==> config.mk <==
export PLATFORM = ihp-sg13g2
export DESIGN_NAME = event_uart_tx
export DESIGN_NICKNAME = d
export VERILOG_FILES = /design/src/rtl/event_uart_tx.sv
export SDC_FILE = /design/constraint.sdc
export NUM_CORES = 1
export LEC_CHECK = 0
export BUFFER_PORTS_ARGS = -buffer_cell sg13g2_buf_2
export CAP_MARGIN = 20
export CORE_AREA = 18 18 142 145
export CTS_CLUSTER_SIZE = 4
export DETAILED_ROUTE_END_ITERATION = 8
export DIE_AREA = 0 0 160 163
export SLEW_MARGIN = 0
export SYNTH_ARGS = -nofsm -noshare
export SYNTH_HDL_FRONTEND = slang
export SYNTH_SLANG_ARGS = --single-unit
==> constraint.sdc <==
create_clock -name clk -period 1.9 [get_ports clk]
set_input_delay 0 -clock clk [delete_from_list [all_inputs] [get_ports clk]]
set_output_delay 0 -clock clk [all_outputs]
set_load 0.005 [all_outputs]
==> src/rtl/event_uart_tx.sv <==
// Buffers filtered DVS events in a small FIFO and serialises each one as a
// 10-bit even-parity UART frame (start, 8 data bits LSB first, stop) on tx.
module event_uart_tx #(
    parameter int CLKS_PER_BIT = 4,
    parameter int DEPTH        = 4
) (
    input  logic                   clk,
    input  logic                   rst_n,
    input  logic                   in_valid,
    output logic                   in_ready,
    input  logic [1:0]             x,
    input  logic [1:0]             y,
    input  logic [1:0]             t,
    input  logic                   p,
    output logic                   tx,
    output logic                   busy,
    output logic [$clog2(DEPTH):0] level,
    output logic [7:0]             sent_cnt
);
    // state | meaning
    // IDLE  | line high, waiting for a buffered event
    // START | driving the start bit
    // DATA  | driving data bit bit_idx
    // STOP  | driving the stop bit; chains straight into the next frame if one is queued
    localparam int AW = $clog2(DEPTH);
    localparam logic [AW:0] FULL     = (AW+1)'(DEPTH);
    localparam logic [7:0]  BIT_LOAD = 8'(CLKS_PER_BIT - 1);

    typedef enum logic [1:0] {IDLE, START, DATA, STOP} state_t;

    state_t        state;
    logic [7:0]    mem [DEPTH];
    logic [AW-1:0] wr_ptr;
    logic [AW-1:0] rd_ptr;
    logic [7:0]    shreg;
    logic [2:0]    bit_idx;
    logic [7:0]    bit_cnt;
    logic [6:0]    raw;
    logic          push;
    logic          pop;
    logic          bit_done;

    assign raw      = {p, x, y, t};
    assign in_ready = (level != FULL);
    assign push     = in_valid && in_ready;
    assign bit_done = (bit_cnt == 8'd0);
    // The FSM consumes the head only when it is about to start a frame.
    assign pop      = (level != '0) && ((state == IDLE) || ((state == STOP) && bit_done));

    always_ff @(posedge clk) begin
        if (push) begin
            mem[wr_ptr] <= {^raw, raw};
        end
    end

    always_ff @(posedge clk) begin
        if (!rst_n) begin
            wr_ptr <= '0;
            rd_ptr <= '0;
            level  <= '0;
        end else begin
            if (push) wr_ptr <= wr_ptr + 1'b1;
            if (pop)  rd_ptr <= rd_ptr + 1'b1;
            if (push && !pop)      level <= level + 1'b1;
            else if (pop && !push) level <= level - 1'b1;
        end
    end

    always_ff @(posedge clk) begin
        if (!rst_n) begin
            state    <= IDLE;
            tx       <= 1'b1;
            busy     <= 1'b0;
            shreg    <= '0;
            bit_idx  <= '0;
            bit_cnt  <= '0;
            sent_cnt <= '0;
        end else begin
            case (state)
                IDLE: begin
                    if (pop) begin
                        shreg   <= mem[rd_ptr];
                        tx      <= 1'b0;
                        busy    <= 1'b1;
                        bit_cnt <= BIT_LOAD;
                        state   <= START;
                    end else begin
                        tx <= 1'b1;
                    end
                end
                START: begin
                    if (bit_done) begin
                        tx      <= shreg[0];
                        bit_idx <= '0;
                        bit_cnt <= BIT_LOAD;
                        state   <= DATA;
                    end else begin
                        bit_cnt <= bit_cnt - 1'b1;
                    end
                end
                DATA: begin
                    if (bit_done) begin
                        bit_cnt <= BIT_LOAD;
                        if (bit_idx == 3'd7) begin
                            tx    <= 1'b1;
                            state <= STOP;
                        end else begin
                            tx      <= shreg[1];
                            shreg   <= {1'b0, shreg[7:1]};
                            bit_idx <= bit_idx + 1'b1;
                        end
                    end else begin
                        bit_cnt <= bit_cnt - 1'b1;
                    end
                end
                STOP: begin
                    if (bit_done) begin
                        sent_cnt <= sent_cnt + 1'b1;
                        if (pop) begin
                            shreg   <= mem[rd_ptr];
                            tx      <= 1'b0;
                            bit_cnt <= BIT_LOAD;
                            state   <= START;
                        end else begin
                            busy  <= 1'b0;
                            state <= IDLE;
                        end
                    end else begin
                        bit_cnt <= bit_cnt - 1'b1;
                    end
                end
                default: state <= IDLE;
            endcase
        end
    end
endmodule

### After elaboration in Yosys (flattened, before gate mapping)

Memories as Yosys holds them, arrays and structs flattened. A register that Yosys moved wholly into a read port is not among the register bits.
Index checks and enable logic that the tools add are counted.

| cells by class | value |
|---|---|
| muxes and demuxes | 37 |
| add/subtract/negate cells | 7 |
| equality and inequality tests | 13 |
| reductions and logical operators | 23 |

Operator list:

| operator | number |
|---|---|
| $mux W8 | 7 |
| $pmux W8 S3 | 2 |
| $ne A2 B2 Y1 const B | 8 |
| $reduce_and A4 Y1 | 4 |
| $mux W3 | 5 |
| $mux W2 | 7 |
| $mux W1 | 12 |
| $add A8 B1 Y8 const B | 1 |
| $logic_not A8 Y1 | 1 |
| $pmux W2 S4 | 1 |
| $sub A8 B1 Y8 const B | 1 |
| $reduce_xor A7 Y1 | 1 |
| $add A3 B1 Y3 const B | 2 |
| $pmux W3 S2 | 1 |
| $reduce_bool A2 Y1 | 3 |
| $reduce_bool A3 Y1 | 2 |
| $logic_and A1 B1 Y1 | 5 |
| $reduce_and A5 Y1 | 1 |
| $add A2 B1 Y2 const B | 2 |
| $eq A2 B2 Y1 const B | 2 |
| $pmux W1 S4 | 1 |
| $eq A3 B3 Y1 const B | 1 |
| $ne A3 B3 Y1 const B | 1 |
| $sub A3 B1 Y3 const B | 1 |
| other kinds (7) | 8 |

| storage, ports and cells | value |
|---|---|
| flip-flop bits (word level) | 38 |
| word-level logic and storage cells | 91 |
| RAM bits | 32 |
| memories kept | 1 |

Memory list:

| memory | depth | bits a word | rd ports | clocked after memory_dff | write ports | line | text |
|---|---|---|---|---|---|---|---|
| mem | 4 | 8 | 1 | 1 | 1 | 32 | `logic [7:0] mem [DEPTH];` |

### Logic depth before layout (Yosys ltp)

Gate-level depths: netlist (run 1).

| logic depth | value |
|---|---|
| word-level depth | 7 |
| mapped depth | 9 |

### Least setup slack after synthesis (run 1)

Ideal clock, no wire load.

| timing path | value |
|---|---|
| path kind | flip-flop to flip-flop |
| start | register bit_cnt[0] |
| end | register bit_cnt[1] |
| arrival | 1.148 ns |
| clock period less this slack | 1.287 ns |
| stages on the path, launching flop included | 7 |
| path slack | 0.613 ns |
| required time | 1.761 ns |
| cells stage by stage | dfrbpq_1 buf_8 nor4_2 nand4_1 nand2_2 mux2_1 a221oi_1 |

| on the way | value |
|---|---|
| longest elaborated chain between the ends | 7 |
| elaborated cells on any way between the ends | 9 |
| classes of those cells | 1 x add/sub; 4 x mux; 4 x reduce/logical |

RTL lines:

| element | line | text |
|---|---|---|
| start: declaration | 37 | `logic [7:0] bit_cnt;` |
| start signal: assignment | 98 | `bit_cnt <= bit_cnt - 1'b1;` |
| start signal: assignment | 113 | `bit_cnt <= bit_cnt - 1'b1;` |
| start signal: assignment | 129 | `bit_cnt <= bit_cnt - 1'b1;` |
| branches (longest 6 deep; another with $sub A8 B1 Y8) | n/a |  |
| $pmux W8 S3 (*) | 79 | `case (state)` |

Mark *: on every way between the ends.
A chain may end at the register's enable or synchronous reset.

### Worst setup path after layout (run 1)

| timing path | value |
|---|---|
| start | register level[2] |
| end | memory mem[2][4] |

| on the way | value |
|---|---|
| longest elaborated chain between the ends | 4 |

RTL lines:

| element | line | text |
|---|---|---|
| start: declaration | 17 | `output logic [$clog2(DEPTH):0] level,` |
| start signal: assignment | 64 | `if (push && !pop) level <= level + 1'b1;` |
| start signal: assignment | 65 | `else if (pop && !push) level <= level - 1'b1;` |
| $ne A3 B3 Y1 | 44 | `assign in_ready = (level != FULL);` |
| $logic_and A1 B1 Y1 | 45 | `assign push = in_valid && in_ready;` |
| $mux W1 | 51 | `if (push) begin` |
| $mux W1 (implied by the code) | 52 | `mem[wr_ptr] <= {^raw, raw};` |
| end: declaration | 32 |  |

Every way passes these cells.

==> results of run 1 <==
[synth_stat cells, drive strengths merged]
| master | instances | area share [%] |
|---|---|---|
| dfrbpq | 72 | 52 |
| xnor2 | 9 | 1.9 |
| a22oi | 1 | 0.16 |
| nor3 | 5 | 0.89 |
| nand2b | 1 | 0.13 |
| nand2 | 26 | 2.9 |
| nand3b | 3 | 0.57 |
| nand4 | 10 | 1.6 |
| xor2 | 7 | 1.5 |
| a221oi | 5 | 1.1 |
| nor2b | 1 | 0.13 |
| and4 | 3 | 0.65 |
| or4 | 3 | 0.67 |
| o21ai | 29 | 3.9 |
| inv | 12 | 1.0 |
| nor2 | 24 | 2.6 |
| mux2 | 41 | 11 |
| nand3 | 21 | 2.8 |
| tiehi | 1 | 0.11 |
| mux4 | 8 | 4.5 |
| and2 | 3 | 0.40 |
| a21oi | 21 | 2.8 |
| or2 | 3 | 0.40 |
| and3 | 2 | 0.38 |
| nor4 | 6 | 1.3 |
| a21o | 1 | 0.19 |
| buf | 21 | 3.2 |
| or3 | 3 | 0.57 |
[registers in the layout (all words and copies together), names as in the netlist, named ones only]
register / cells
shreg: 8
busy: 1
state: 2
level: 3
wr_ptr: 2
tx: 1
bit_cnt: 8
mem: 32
rd_ptr: 2
sent_cnt: 8
bit_idx: 3
[area by class of cell]
class / count / share of cell area [%]
Clock inverter: 8 / 0.546
Tie cell: 72 / 6.55
Sequential cell: 72 / 44.2
Multi-Input combinational cell: 236 / 36.5
Timing Repair Buffer: 53 / 6.40
Clock buffer: 17 / 4.92
Inverter: 12 / 0.842
[path summary, 6_finish.rpt]
| path | end | depth (start not counted) |
|---|---|---|
| min reg2reg | shreg[3] | 2 |
| min | mem[3][0] | 3 |
| max reg2reg | mem[2][4] | 4 |
| max | mem[2][4] | 4 |
[power breakdown]
part / switching (mW) / internal (mW) / total, mW
sequential: 0.157 / 2.49 / 2.65
combinational: 0.397 / 0.407 / 0.804
clock: 0.410 / 0.646 / 1.06
[through the flow]
step                      setup slack [ns]  power (mW)
after floorplan                      0.613        3.29
after global placement               0.475        3.45
after detailed placement             0.449        3.47
after CTS                            0.444        4.55
after global routing                 0.262        4.73
final                                0.444        4.51
[worst min-delay path: cells and delay by family]
kind                   cells  cell delay (ns)
muxes                      1             0.10
buffers and inverters      2             0.44
[logic make-up (layout without fill, tap and decap cells)]
logic type                count (synthesis)  after routing  synth area share, %
and+or+nand+nor                         114            114                 16.0
other                                     1             72                0.108
DFF                                      72             72                 52.4
muxes                                    49             49                 15.6
AOI/OAI and AO/OA                        57             57                 8.17
buffers and inverters                    33             90                 4.21
xor gates and xnor gates                 16             16                 3.45
[routing by layer]
metal / vias up / track usage, % / part of all wire (%)
Metal5: - / 0 / 0
Metal3: 36 / 9.19 / 43
Metal2: 1198 / 15.2 / 56
Metal1: 1476 / - / -
Metal4: 0 / 0 / 1.5
[timing repair]
| action | 4_1_cts | 5_1_grt |
|---|---|---|
| hold buffers | 9 | 0 |
| hold endpoints to repair | 36 | 0 |
| setup endpoints to repair | 0 | 0 |
==> metrics, run 1 <==
Crit Path Max Fanout 8; clock slew seen by the registers of the worst setup and hold paths 0.03 ns; Multi-input gate area 0.00291 mm²; number of top-level pins 24; worst hold slack 0.272 ns; clk sinks 72; Synth Area per Inst 19.7 µm²; crit path DAT 1.67 ns; Critical path buffers and inverters 1; final core occ 51.8%; antenna fix cells 0; worst-margin pin slew 0.688 ns; Syn Inst Count 342; WL Metal2 5960 µm; sequential fraction of the synthesis area 52.4%; vias in the first global route 2812; most frequent cells in the layout 72 x dfrbpq_1, 72 x tiehi, 41 x mux2_1, 29 x o21ai_1, 25 x nand2_1; critical path startpoint level[2]; Yosys cell types 37; Die ar. 0.0261 mm²; DR vias 2710; Fmax achieved 687 MHz; DIE HEIGHT 163 µm; Nets 474; Die W 160 µm; # Taps 0; drt total wl 10700 µm; fin area 0.00797 mm²; hold_sp t[0]; post-DR wirelength/cell 22.9 µm; Slew Limit Headroom 72.6%; Tot GR Track Use 5.91%; Peak VDD IR 4.84 mV; class of the most critical hold timing path in -> reg; grt total ovfl 0; reg2reg setup slack 0.44 ns; final setup skew 0.00688 ns; RSZ-0062 raised after global routing false; leakage 509 nW; initial DRC count 139; Max Root-Sink Buffers 2; slowest CP cell nand4_1; Setup CP Type reg -> reg; max-cap violation count 0; critical path's top delay family simple AND/OR/NAND/NOR gates; CTS tree done; first-pass detailed-route iteration total 4; clock latency on the worst-skew pair 0.33 ns; share of cells above drive strength 1 10.4%; Crit. End Element register; GP Congestion 0.471; CP max stage delay 0.60 ns; mapped cell area 0.00673 mm²; status finished, violations left; placed cell count 436; Setup Fix Bufs, Post-CTS 0; Metal4 WL 160 µm; Detail Route Metal3 WL 4620 µm; Worst Path Required 2.11 ns; worst path cell trace inv_1 > or3_1 > nand4_1 > mux2_1; depth of the CTS H-tree 4; failing checks max-fanout violations; Synth Register Bits 72; FF-to-FF Start level[2]; Slew Limit Fails 0; first-pass GRT wire length 17700 µm; TritonCTS buffer count 17; IO Port Bufs 23; final setup TNS 0 ns; ratio of final minimum period to clock period 76.7%; Area Growth Syn to Fin 18.5%; Initial Util 43.7%; drt drc 0; root buf cell buf_4; register area 0.00353 mm²; largest net degree at the start of global routing 17; Layout Cells excl Fill 470; DRT antenna net count 0; initial antenna violation count 0; max-fanout violation count 1; Fin. Hold Viols 0; Fillers 836; Synthesis Warnings 1; Setup violations, final 0; power density cells 566 mW/mm²; Core ar. 0.0154 mm²; CP Launch Type register; placed cell area 0.00739 mm²; Site Rows 33; Post-DP HPWL 8000 µm; Final min period 1.46 ns; Post-CTS Resized 0; Vias/cell 5.77
Note: power is estimated with default switching activity, not from simulation.
==> inputs of run 2 (changes only) <==
--- a/config.mk
+++ b/config.mk
@@ -11,6 +11,7 @@
 export CTS_CLUSTER_SIZE = 4
 export DETAILED_ROUTE_END_ITERATION = 8
 export DIE_AREA = 0 0 160 163
+export PLACE_DENSITY = 0.65
 export SLEW_MARGIN = 0
 export SYNTH_ARGS = -nofsm -noshare
 export SYNTH_HDL_FRONTEND = slang
==> constraint.sdc (replaced) <==
create_clock -name clk -period 1.2 [get_ports clk]
set_input_delay 0 -clock clk [delete_from_list [all_inputs] [get_ports clk]]
set_output_delay 0 -clock clk [all_outputs]
set_load 0.005 [all_outputs]
==> metrics, run 2 (synthesis results as in run 1) <==
root buf cell buf_4; status finished, violations left; most common cell after layout, fill and taps aside tiehi; number of top-level pins 24 (unchanged); antenna fix cells 0 (unchanged); DIE HEIGHT 163 µm (unchanged); TritonCTS buffer count 17 (unchanged); Crit. End Element register; Setup violations, final 0 (unchanged); drt drc 0 (unchanged); clock slew seen by the registers of the worst setup and hold paths 0.03 ns (about the same); Die W 160 µm (unchanged); Worst Path Required 1.40 ns (-0.71 ns); initial antenna violation count 0 (unchanged); crit path DAT 1.39 ns (-0.28 ns); depth of the CTS H-tree 4 (unchanged); ratio of final minimum period to clock period 99.1% (+22 points); drt total wl 11300 µm (+5.1%); first-pass GRT wire length 18500 µm (+4.4%); Area Growth Syn to Fin 27.2%; Fin. Hold Viols 0 (unchanged); initial DRC count 208 (+50%); clk sinks 72 (unchanged); power density cells 876 mW/mm² (+55%); Site Rows 33 (unchanged); Vias/cell 5.66 (-1.9%); DR vias 2952 (+8.9%); Slew Limit Headroom 89.4% (+17 points); max-fanout violation count 1 (unchanged); Die ar. 0.0261 mm² (unchanged); first-pass detailed-route iteration total 4 (unchanged); Initial Util 43.7% (unchanged); Post-DP HPWL 8360 µm (+4.4%); DRT antenna net count 0 (unchanged); largest net degree at the start of global routing 17 (unchanged); grt total ovfl 0 (unchanged); Setup CP Type reg -> reg; CTS tree done; # Taps 0 (unchanged); Crit Path Max Fanout 4 (-4); Biggest register mem; most frequent cells in the layout 72 x tiehi, 65 x dfrbpq_1, 48 x buf_1, 41 x mux2_1, 37 x buf_2; IO Port Bufs 23 (unchanged); GP Congestion 0.469 (-0.42%); RSZ-0062 raised after global routing true; vias in the first global route 3007 (+6.9%); post-DR wirelength/cell 21.6 µm (-5.4%); fin area 0.00855 mm² (+7.3%); Slew Limit Fails 0 (unchanged); Tot GR Track Use 6.19% (+0.29 points); max reg flops 32 (unchanged); max-cap violation count 0 (unchanged); worst-margin pin slew 0.266 ns (-0.422 ns); Peak VDD IR 12.6 mV (+160%); Final min period 1.19 ns (-0.267 ns); placed cell area 0.00769 mm² (+4.1%); share of cells above drive strength 1 17.4% (+7.0 points); worst hold slack 0.268 ns (-0.00382 ns); Core ar. 0.0154 mm² (unchanged); failing checks max-fanout violations; clock latency on the worst-skew pair 0.33 ns (about the same); class of the most critical hold timing path in -> reg; Nets 526 (+11%); Max Root-Sink Buffers 2 (unchanged); Fmax achieved 841 MHz (+22%); CP Launch Type register; final setup skew 0.00455 ns (-0.00233 ns); leakage 476 nW (-6.4%)
run 2: changes by cell type in the layout (fill, tap and decap cells not counted), sizes merged:
cell / change
buf: +52
run 2: final timing paths:
path	startpoint	endpoint	slack (ns)	cells past startpoint
setup / recovery	bit_cnt[1]	shreg[0]	0.01	6
hold / removal	x[1]	mem[0][5]	0.27	3
setup reg to reg	bit_cnt[1]	shreg[0]	0.01	6
hold reg to reg	shreg[0]	shreg[0]	0.30	2
run 2: final cells by class:
type	count	area, µm²
inverter	12	67.1
clock buffer	17	392
fill	831	6830
tie	72	523
sequential	72	3540
timing repair buffer	105	1030
clock inverter	8	43.5
multi-input combinational	236	2960
run 2: routing by layer:
metal / global-route usage (%) / vias up / routed length, µm
Metal1: - / 1579 / -
Metal2: 15.3 / 1284 / 5770
Metal3: 10.1 / 87 / 5030
Metal4: 0.0710 / 2 / 472
Metal5: 0 / - / 26
run 2: worst max-delay path: stages, from the launching register on:
cell and delay [ns]:
dfrbpq_2 0.19, or4_2 0.28, or4_1 0.23, nand3_1 0.11
buf_2 0.12, nand3_1 0.08, o21ai_1 0.05
run 2: through the flow:
stage | TNS [ns] | utilization (%) | setup slack, ns | total power, mW | instances
2_1_floorplan | -0.0223 | - | -0.0223 | 5.21 | 413
3_3_place_gp | -0.903 | 50.0 | -0.0589 | 5.59 | 473
3_5_place_dp | -1.11 | 50.0 | -0.0779 | 5.62 | 473
4_1_cts | 0 | 54.3 | 0.00401 | 7.36 | 511
5_1_grt | -0.710 | 55.6 | -0.0780 | 7.86 | 522
6_report | 0 | 55.6 | 0.0108 | 7.49 | 522
run 2: power breakdown:
| group | switching [mW] | internal (mW) |
|---|---|---|
| logic | 0.761 | 0.884 |
| registers | 0.205 | 3.96 |
| clock network | 0.662 | 1.02 |
run 2: repair_timing:
item	in CTS	in global routing
hold buffers	9	0
endpoints found under the setup margin	29	28
pin swaps	6	26
endpoints found under the hold margin	35	0
setup buffers	4	12
gates cloned	0	0
resized for setup	3	31
==> inputs of run 3 (changes only) <==
==> constraint.sdc (replaced) <==
create_clock -name clk -period 1.05 [get_ports clk]
set_input_delay 0 -clock clk [delete_from_list [all_inputs] [get_ports clk]]
set_output_delay 0 -clock clk [all_outputs]
set_load 0.005 [all_outputs]
==> metrics, run 3 (synthesis results as in run 1) <==
status finished, violations left; failing checks max-fanout violations, negative setup slack; Vias/cell 5.38 (-4.9%); FF-to-FF Start bit_cnt[1]; critical path startpoint bit_cnt[1]; DIE HEIGHT 163 µm (unchanged); GR peak layer Metal2; # Taps 0 (unchanged); Metal4 WL 229 µm (-51%); CP Launch Type register; combinational power share 23.3% (+1.3 points); worst r2r dst shreg[7]; crit path DAT 1.42 ns (+0.03 ns); Die ar. 0.0261 mm² (unchanged); Setup violations, final 33 (+33); Setup CP Type reg -> reg; reg2reg setup slack -0.17 ns (-0.18 ns); Detail Route Metal3 WL 4580 µm (-8.9%); final setup skew 0.00386 ns (-0.000685 ns); drt drc 0 (unchanged); Metal3 Track Usage GR 9.27% (-0.81 points); vias in the first global route 3075 (+2.3%); first-pass GRT wire length 19000 µm (+3.0%); reg2reg path depth 6 (unchanged); Core ar. 0.0154 mm² (unchanged); Site Rows 33 (unchanged); root buf cell buf_4; initial antenna violation count 0 (unchanged); max reg flops 32 (unchanged); Max Root-Sink Buffers 2 (unchanged); clock latency on the worst-skew pair 0.33 ns (about the same); P_sw 1.94 mW (+19%); max-fanout violation count 1 (unchanged); Tot GR Track Use 6.33% (+0.14 points); GP Congestion 0.460 (-1.9%); most frequent cells in the layout 72 x tiehi, 72 x buf_1, 62 x dfrbpq_1, 41 x mux2_1, 40 x buf_2; Initial Util 43.7% (unchanged); IO Port Bufs 23 (unchanged); Fin. Hold Viols 0 (unchanged); RSZ-0062 raised after global routing true; largest net degree at the start of global routing 17 (unchanged); CP endpoint shreg[7]; power density cells 990 mW/mm² (+13%); TritonCTS buffer count 17 (unchanged); clock slew seen by the registers of the worst setup and hold paths 0.03 ns (about the same); grt total ovfl 0 (unchanged); Fmax achieved 822 MHz (-2.2%); Slew Limit Fails 0 (unchanged); initial DRC count 161 (-23%); Post-DP HPWL 8560 µm (+2.5%); Clock power frac 22.9% (+0.4 points); DRT antenna net count 0 (unchanged); antenna fix cells 0 (unchanged); placed cell area 0.00793 mm² (+3.0%); DR vias 2969 (+0.58%); internal power 6.89 mW (+18%); max-cap violation count 0 (unchanged); Biggest register mem; Slew Limit Headroom 92.4% (+3.0 points); final core occ 58.0% (+2.4 points); Die W 160 µm (unchanged); Worst Path Required 1.25 ns (-0.15 ns); GRT Metal4 Usage 0.124% (+0.053 points); Crit Path Max Fanout 4 (unchanged); GRT Metal2 Usage 17.0% (+1.7 points); sequential power share 53.8% (-1.7 points); share of cells above drive strength 1 20.5% (+3.0 points); leakage 456 nW (-4.3%); worst-margin pin slew 0.191 ns (-0.0747 ns); Final min period 1.22 ns (+0.0272 ns); Sw Ratio 22.0% (+0.27 points); Crit. End Element register; setup ws final -0.166 ns (-0.177 ns); number of top-level pins 24 (unchanged); first-pass detailed-route iteration total 4 (unchanged); CTS tree done; class of the most critical hold timing path in -> reg; Area Growth Syn to Fin 32.7%; drt total wl 11800 µm (+4.3%); Fillers 831 (unchanged); post-DR wirelength/cell 21.3 µm (-1.4%); Peak VDD IR 12.5 mV (-0.39%); ratio of final minimum period to clock period 116% (+17 points); Nets 549 (+4.4%); clk sinks 72 (unchanged); depth of the CTS H-tree 4 (unchanged); WL Metal2 6940 µm (+20%); total power 8.84 mW (+18%); fin area 0.00893 mm² (+4.4%)
run 3: cell count changes in the layout (fill, tap and decap cells not counted), moves of 3 or more:
cell      before  now
a21oi_1       18   13
buf_8         20   27
dfrbpq_2       7   10
a21oi_2        3    8
buf_1         48   72
dfrbpq_1      65   62
buf_2         37   40
buf_4          8    4
run 3: worst min path at each step:
| stage | startpoint | to | slack [ns] | cells after the start |
|---|---|---|---|---|
| after detailed placement | x[0] | mem[1][4] | 0.23 | 2 |
| final | t[0] | mem[0][0] | 0.26 | 3 |
| after global placement | x[0] | mem[3][4] | 0.23 | 2 |
| after global routing | t[0] | mem[0][0] | 0.24 | 3 |
| after floorplan | t[0] | mem[0][0] | 0.13 | 1 |
| after CTS | x[0] | mem[1][4] | 0.25 | 3 |
run 3: power groups by stage:
stage | Sequential (mW) | Clock [mW] | Combinational, mW
floorplan | 4.71 | 0 | 1.27
global placement | 4.77 | 0 | 1.68
detailed placement | 4.79 | 0 | 1.71
CTS | 4.75 | 2.08 | 1.94
global route | 4.80 | 2.20 | 2.25
finish | 4.75 | 2.03 | 2.06
run 3: layout make-up:
class / instances / area [µm²] / area share (%)
clock buffers: 24 / 443 / 4.96
flip-flops and latches: 72 / 3550 / 39.7
tie cells: 72 / 523 / 5.85
repair buffers: 128 / 1280 / 14.4
clock inverters: 8 / 43.5 / 0.488
inverters: 12 / 72.6 / 0.813
multi-input cells: 236 / 3020 / 33.8
run 3: repair_timing:
action / in CTS / in global routing
resized for setup: 23 / 18
hold buffers: 9 / 0
setup buffers: 19 / 6
endpoints found under the hold margin: 37 / 0
pin swaps: 27 / 28
setup endpoints to repair: 45 / 55
cloned: 0 / 0
run 3: stage by stage:
step                std cells  setup WS (ns)  hold slack (ns)  setup TNS (ns)
CTS                       548         -0.168            0.251           -3.31
floorplan                 413         -0.156            0.129          -0.946
finish                    552         -0.166            0.263           -3.05
global placement          488         -0.136            0.232           -2.54
global route              552         -0.262            0.240           -5.71
detailed placement        488         -0.192            0.232           -3.86
run 3: critical path, stage by stage (launching register included):
cell and delay (ns):
dfrbpq_2 0.20, or4_2 0.26, or4_1 0.24, nand3_1 0.10
buf_2 0.11, nand4_1 0.12, o21ai_1 0.06
run 3: layer usage:
layer	vias to the layer above	share of wire, %
Metal2	1288	59
Metal4	5	1.9
Metal3	48	39
Metal5	-	0.26
Metal1	1628	-
